==> config.mk <==
export PLATFORM = ihp-sg13g2
export DESIGN_NAME = modo1_avaliador_tempo
export DESIGN_NICKNAME = d
export VERILOG_FILES = /design/src/rtl/modo1_avaliador_tempo.sv
export SDC_FILE = /design/constraint.sdc
export NUM_CORES = 1
export LEC_CHECK = 0
export BUFFER_PORTS_ARGS = -buffer_cell sg13g2_buf_2
export CORE_ASPECT_RATIO = 0.9
export CORE_MARGIN = 20
export CORE_UTILIZATION = 58
export DETAILED_ROUTE_END_ITERATION = 10
export PLACE_DENSITY = 0.85
export SETUP_SLACK_MARGIN = 0.2
export SLEW_MARGIN = 20
export SYNTH_ARGS = -nofsm -noshare
export SYNTH_HDL_FRONTEND = slang
export SYNTH_SLANG_ARGS = --single-unit
==> constraint.sdc <==
create_clock -name clock -period 1.8 [get_ports clock]
set_input_delay 0.18 -clock clock [delete_from_list [all_inputs] [get_ports clock]]
set_output_delay 0.18 -clock clock [all_outputs]
set_load 0.01 [all_outputs]
==> src/rtl/modo1_avaliador_tempo.sv <==
// modo1_avaliador_tempo: metronome unit divider plus held-note duration evaluator.
// Counts sixteenth-note units at the selected BPM and grades each released note against the expected length.
module modo1_avaliador_tempo #(
   parameter int DIV0 = 12500000,
   parameter int DIV1 = 8333333,
   parameter int DIV2 = 6250000,
   parameter int DIV3 = 5000000,
   parameter int TOL  = 1
) (
   input  logic       clock,
   input  logic       reset,
   input  logic       registra_bpm,
   input  logic [1:0] bpm_sel,
   input  logic       zeraMetro,
   input  logic       contaMetro,
   input  logic [3:0] duracao_esperada,
   input  logic       nota_feita,
   output logic       pulso_unidade,
   output logic       tempo_correto_baixo,
   output logic       tempo_correto,
   output logic       avaliado,
   output logic [3:0] unidades,
   output logic [1:0] db_estado
);
   localparam logic [1:0] OCIOSO = 2'd0, MEDINDO = 2'd1, AVALIADO = 2'd2;
   logic [1:0] bpm, estado, proximo;
   logic [23:0] contador, div;
   logic nota_d, subida, descida, fim;
   logic signed [4:0] diff;
   logic [4:0] mag;
   always_comb begin
      div = bpm == 2'd0 ? 24'(DIV0) : bpm == 2'd1 ? 24'(DIV1) : bpm == 2'd2 ? 24'(DIV2) : 24'(DIV3);
      // >= rather than == so a switch to a faster BPM never overshoots the wrap point
      fim = contador >= div - 24'd1;
      pulso_unidade = contaMetro & ~zeraMetro & fim;
      tempo_correto_baixo = contaMetro & (unidades >= duracao_esperada);
      subida = nota_feita & ~nota_d;
      descida = ~nota_feita & nota_d;
      diff = signed'({1'b0, unidades}) - signed'({1'b0, duracao_esperada});
      mag = diff[4] ? 5'(-diff) : 5'(diff);
      proximo = estado == OCIOSO   ? (subida ? MEDINDO : OCIOSO) :
                estado == MEDINDO  ? (descida ? AVALIADO : MEDINDO) :
                estado == AVALIADO ? (subida ? MEDINDO : AVALIADO) : OCIOSO;
      db_estado = estado;
   end
   always_ff @(posedge clock or posedge reset)
      if (reset) begin
         bpm <= 2'd0;
         contador <= 24'd0;
         unidades <= 4'd0;
      end else begin
         if (registra_bpm) bpm <= bpm_sel;
         if (zeraMetro) begin
            contador <= 24'd0;
            unidades <= 4'd0;
         end else if (contaMetro) begin
            contador <= fim ? 24'd0 : contador + 24'd1;
            if (fim && unidades != 4'd15) unidades <= unidades + 4'd1;
         end
      end
   always_ff @(posedge clock or posedge reset)
      if (reset) begin
         nota_d <= 1'b0;
         estado <= OCIOSO;
         tempo_correto <= 1'b0;
         avaliado <= 1'b0;
      end else begin
         nota_d <= nota_feita;
         estado <= proximo;
         avaliado <= estado == MEDINDO && descida;
         if (estado == MEDINDO && descida) tempo_correto <= mag <= 5'(TOL);
      end
endmodule

==> results of run 1 <==
## routing by layer
metal | track usage (%) | vias to the layer above | routed length, microns
Metal5 | 0 | - | 0
Metal4 | 0 | 0 | 335
Metal3 | 9.55 | 72 | 2860
Metal2 | 16.0 | 894 | 3750
Metal1 | - | 1051 | -
## Yosys cell counts, drive strengths merged (5+ instances only)
library cell	number	area share, %
a21oi	18	4.1
buf	8	3.7
dfrbpq	35	43
inv	22	3.0
mux2	5	2.3
nand2	23	4.2
nand2b	12	2.7
nand3	9	2.0
nand4	6	1.6
nor2	38	7.8
nor2b	7	1.6
nor3	9	2.0
o21ai	22	5.0
xnor2	11	4.0
xor2	12	4.3
## report_power, final
part | switching, uW | total, uW | internal (uW)
clock network | 174 | 365 | 191
logic | 92.4 | 184 | 91.1
registers | 21.3 | 1130 | 1110
## metrics by stage
step	std cells	power (uW)	area (sq um)
2_1_floorplan	268	1240	4020
3_3_place_gp	297	1290	4180
3_5_place_dp	297	1300	4180
4_1_cts	321	1670	4410
5_1_grt	329	1740	4580
6_report	329	1680	4580
## path summary, 6_finish.rpt
| path | from | to | slack [ns] | cells past startpoint |
|---|---|---|---|---|
| setup / recovery | bpm[1]$_DFFE_PP0P_ | contador[0]$_DFFE_PP0P_ | 0.13 | 12 |
| hold / removal | nota_feita | nota_d$_DFF_PP0_ | 0.07 | 1 |
| setup reg to reg | bpm[1]$_DFFE_PP0P_ | contador[0]$_DFFE_PP0P_ | 0.13 | 12 |
| hold reg to reg | nota_d$_DFF_PP0_ | db_estado[1]$_DFF_PP0_ | 0.30 | 2 |
| max in group asynchronous | reset | avaliado$_DFF_PP0_ | 1.06 | 4 |
| min in group asynchronous | reset | contador[4]$_DFFE_PP0P_ | 0.30 | 2 |
## critical path, stage by stage, from the launching register on
cell      delay, ns
dfrbpq_2       0.22
nor2b_2        0.12
o21ai_1        0.08
a221oi_1       0.18
a221oi_1       0.15
buf_1          0.10
buf_2          0.07
buf_1          0.06
buf_2          0.07
o21ai_1        0.14
buf_2          0.14
nand3b_1       0.11
a21oi_2        0.10
## timing repair
action / in CTS / in global routing
endpoints found under the hold margin: 0 / 0
pin swaps: 3 / 8
endpoints found under the setup margin: 1 / 23
resized for setup: 2 / 23
setup buffers: 10 / 8
## area by class of cell
cell class	instances	share of cell area (%)
flip-flops and latches	35	37.5
inverters	22	2.61
clock inverters	5	0.594
multi-input cells	203	45.2
clock buffers	9	2.85
repair buffers	55	11.2
## cells by family after synthesis
| family | Yosys count | synth area share, % |
|---|---|---|
| AO/OA/AOI/OAI | 52 | 12.8 |
| XOR/XNOR | 23 | 8.31 |
| buffers and inverters | 30 | 6.64 |
| flip-flops | 35 | 42.7 |
| multiplexers | 5 | 2.26 |
| AND/OR/NAND/NOR | 123 | 27.2 |
## flip-flops by register name, summed over array words and instances, names as in the netlist
register,cells
avaliado,1
tempo_correto,1
unidades,4
contador,24
db_estado,2
nota_d,1
bpm,2
## cell usage in the layout, fill, tap and decap left out, drive strengths merged
cell type and n:
buf 64, nor2 38, dfrbpq 35, inv 27
nand2 23, o21ai 22, a21oi 18, xor2 12
nand2b 12, xnor2 11, nor3 9, nand3 9
nor2b 7, nand4 6, mux2 5, or2 4
and3 4, a22oi 4, a221oi 4, and2 4
a21o 4, nand3b 3, nor4 2, or3 1
and4 1
==> results.md, run 1 <==
* Outcome: complete, no violations
* Largest net degree at the start of global routing at 9
* YS warnings at 1
* Seq/Total Area, Yosys at 42.7%
* Die H at 119 microns
* Crit share post-route at 92.6%
* # IOs at 22
* Final clock skew at 0.00292 ns
* Synth Flop Type: dfrbpq_1
* Critical Path Sink Type: flop
* Share of cells above drive strength 1 at 18.8%
* Hold crit path type: input pin to flop
* Nets at 338
* CP arrival at 1.77 ns
* P&R area growth vs syn at 14.1%
* Cells after synthesis at 268
* Worst skew pair latency at 0.22 ns
* Post-Route WL at 6.94 mm
* Max cap viols at 0
* Maximum vdd drop at 6.51 mV
* Rel. slew slack at 87.9%
* Violation count after the first detailed-routing iteration at 121
* Total grt overflow at 0
* Gr usage total at 6.19%
* Pre-CTS setup slack at 0.237 ns
* DRC Markers at 0
* Worst Tran Pin Value at 0.303 ns
* Fin util at 69.4%
* Initial antenna violation count at 0
* Routed WL per cell at 21.1 microns
* Fin. Hold Viols at 0
* N_taps at 0
* TritonCTS Sinks at 35
* FMAX at 600 MHz
* CTS Root Cell: buf_4
* CTS tree: done
* Post-route ant nets at 0
* Die Area at 0.0152 sq mm
* Cts bufs inserted at 9
* Post-Synthesis Cell Area at 0.00402 sq mm
* Global-route wire length before repair at 10.5 mm
* Vias per inst at 6.13
* Final min period at 1.67 ns
* Detailed-route via count at 2017
* Setup TNS at 0 ns
* Post-synthesis cell type count at 31
* DP Wirelength at 4.91 mm
* Leak at 0.148 uW
* WS Path Type: flop to flop
* FILL cells at 339
* Area of the multi-input gates at 0.00207 sq mm
* Avg Inst Size Synth at 15.0 sq um
* Initial Util at 60.8%
* CP max FO at 7
* Hold Slack at 0.0711 ns
* RSZ-0062 raised after global routing: true
* CP required at 1.90 ns
* Setup-failing EPs final at 0
* Rows at 20
* Vias in the first global route at 1872
* Antenna Cells at 0
* PortBufs at 21
* Final setup margin at 0.134 ns
* Clock buffer depth at 2
* Worst setup SP type: flop
* Synthesized Nets at 280
* Core Region at 0.00660 sq mm
* Worst-path clk slew at 0.04 ns
* CTS Hold Bufs at 0
* Seq. cell area at 0.00172 sq mm
* Drt first pass iters at 4
* Chip width at 128 microns
* #FFs+latches synth at 35
* GP Congestion at 0.464
* Htree depth at 3
* Pwr Density at 366 mW/mm^2
* Slew Viols, Final at 0
* Max-fanout violation count at 0
Power figures use the tool's default switching activity.
==> run 2, diff against run 1 <==
--- a/config.mk
+++ b/config.mk
@@ -5,12 +5,14 @@
 export SDC_FILE = /design/constraint.sdc
 export NUM_CORES = 1
 export LEC_CHECK = 0
+export ABC_CLOCK_PERIOD_IN_PS = 1800
 export BUFFER_PORTS_ARGS = -buffer_cell sg13g2_buf_2
 export CORE_ASPECT_RATIO = 0.9
 export CORE_MARGIN = 20
 export CORE_UTILIZATION = 58
 export DETAILED_ROUTE_END_ITERATION = 10
 export PLACE_DENSITY = 0.85
+export REMOVE_ABC_BUFFERS = 1
 export SETUP_SLACK_MARGIN = 0.2
 export SLEW_MARGIN = 20
 export SYNTH_ARGS = -nofsm -noshare
==> results.md, run 2 (same netlist as run 1, synthesis figures left out) <==
* PortBufs at 21
* Pwr Density at 373 mW/mm^2
* Post-route ant nets at 0
* TritonCTS Sinks at 35
* Worst Tran Pin Value at 0.401 ns
* Critical Path Sink Type: output pin
* Setup-failing EPs final at 0
* Pre-CTS setup slack at 0.214 ns
* Detailed-route via count at 1951
* Hold crit path type: input pin to flop
* Slew Viols, Final at 0
* Setup TNS at 0 ns
* Max cap viols at 0
* Antenna Cells at 0
* Outcome: complete, no violations
* Global-route wire length before repair at 11.2 mm
* Initial Util at 60.8%
* Clock buffer depth at 2
* Die Area at 0.0152 sq mm
* Nets at 332
* Drt first pass iters at 4
* GP Congestion at 0.453
* Rel. slew slack at 84.0%
* Rows at 20
* N_taps at 0
* Post-Layout Cell Count at 323
* Most frequent cells in the layout: 29 x dfrbpq_1, 27 x inv_1, 27 x nor2_1
* CP required at 1.62 ns
* CTS Hold Bufs at 0
* Vias per inst at 6.04
* Final clock skew at 0.00612 ns
* Biggest regs: contador: 24 flops, unidades: 4 flops
* DRC Markers at 0
* CTS Root Cell: buf_4
* Share of cells above drive strength 1 at 16.7%
* Worst skew pair latency at 0.23 ns
* Max-fanout violation count at 0
* Chip width at 128 microns
* Biggest register: contador
* Critical-path top delay cell: dfrbpq_2
* Leak at 0.153 uW
* Cts bufs inserted at 9
* Post-Route WL at 6.78 mm
* FMAX at 641 MHz
* Gr usage total at 6.58%
* Die H at 119 microns
* Final min period at 1.56 ns
* Routed WL per cell at 21.0 microns
* CP arrival at 1.38 ns
* Total power draw at 1670 uW
* CP max FO at 8
* # IOs at 22
* Most common cell on crit path: buf_2
* DP Wirelength at 5.02 mm
* Maximum vdd drop at 3.38 mV
* RSZ-0062 raised after global routing: true
* Crit share post-route at 86.6%
* Htree depth at 3
* Dpl cells at 296
* WS Path Type: flop to output pin
* CTS tree: done
* P&R area growth vs syn at 11.3%
* Total grt overflow at 0
* Largest net degree at the start of global routing at 9
* Final setup margin at 0.240 ns
* Initial antenna violation count at 0
* Critical Path Max Stage Delay at 0.22 ns
* Core Region at 0.00660 sq mm
* Violation count after the first detailed-routing iteration at 173
* Vias in the first global route at 1936
* Worst setup SP type: flop
* Fin. Hold Viols at 0
* Max reg flops at 24
* Worst-path clk slew at 0.04 ns
* Critical path cell sequence: buf_2 -> or2_1 -> o21ai_1 -> nand3_1 -> o21ai_1 -> buf_2 -> nor2_2 -> buf_2
* Commonest non-fill, non-tap cell in the layout: dfrbpq_1
## run 2: cell count changes in the layout (fill, tap and decap cells not counted), sizes merged
| cell | previous run | this run |
|---|---|---|
| buf | 64 | 58 |
## run 2: final cells by class
class	instances	area [sq um]
Clock buffer	9	131
Clock inverter	5	27.2
Fill cell	336	2130
Inverter	22	120
Multi-Input combinational cell	203	2040
Sequential cell	35	1730
Timing Repair Buffer	49	423
## run 2: report_power, final
group,total (uW),switching (uW),internal [uW]
Clock,372,181,191
Sequential,1130,21.0,1110
Combinational,170,88.7,81.4
## run 2: path summary, 6_finish.rpt
kind	from	end	slack [ns]	cells past startpoint
worst max-delay path	bpm[1]$_DFFE_PP0P_	pulso_unidade	0.24	8
worst min-delay path	nota_feita	nota_d$_DFF_PP0_	0.08	1
worst max register to register	contador[2]$_DFFE_PP0P_	contador[17]$_DFFE_PP0P_	0.29	7
worst min register to register	nota_d$_DFF_PP0_	db_estado[1]$_DFF_PP0_	0.29	2
max in group asynchronous	reset	contador[13]$_DFFE_PP0P_	1.02	4
min in group asynchronous	reset	unidades[1]$_DFFE_PP0P_	0.25	2
## run 2: repair_timing
item                                   CTS  global route
setup endpoints to repair                2            11
pin swaps                                3             4
setup buffers                            4             9
resized for setup                        6             6
endpoints found under the hold margin    0             0
## run 2: critical path: cells and delay by family (launching register included)
kind                   cells  cell delay [ns]
AOI/OAI and AO/OA          2             0.29
buffers and inverters      3             0.34
DFF                        1             0.22
and+or+nand+nor            3             0.29
## run 2: layer usage
layer	vias to the layer above	global-route usage, %	share of wire (%)	wire length, microns
Metal5	-	0	0	0
Metal4	0	0.280	3.5	237
Metal3	51	10.1	41	2810
Metal2	866	16.8	55	3730
Metal1	1034	-	-	-
## run 2: metrics by stage
stage	hold slack, ns	cell area (sq um)	util [%]
global route	0.0535	4470	67.7
finish	0.0751	4470	67.7
CTS	0.0686	4390	66.4
floorplan	0.212	3870	-
detailed placement	0.281	4180	63.3
global placement	0.272	4180	63.3
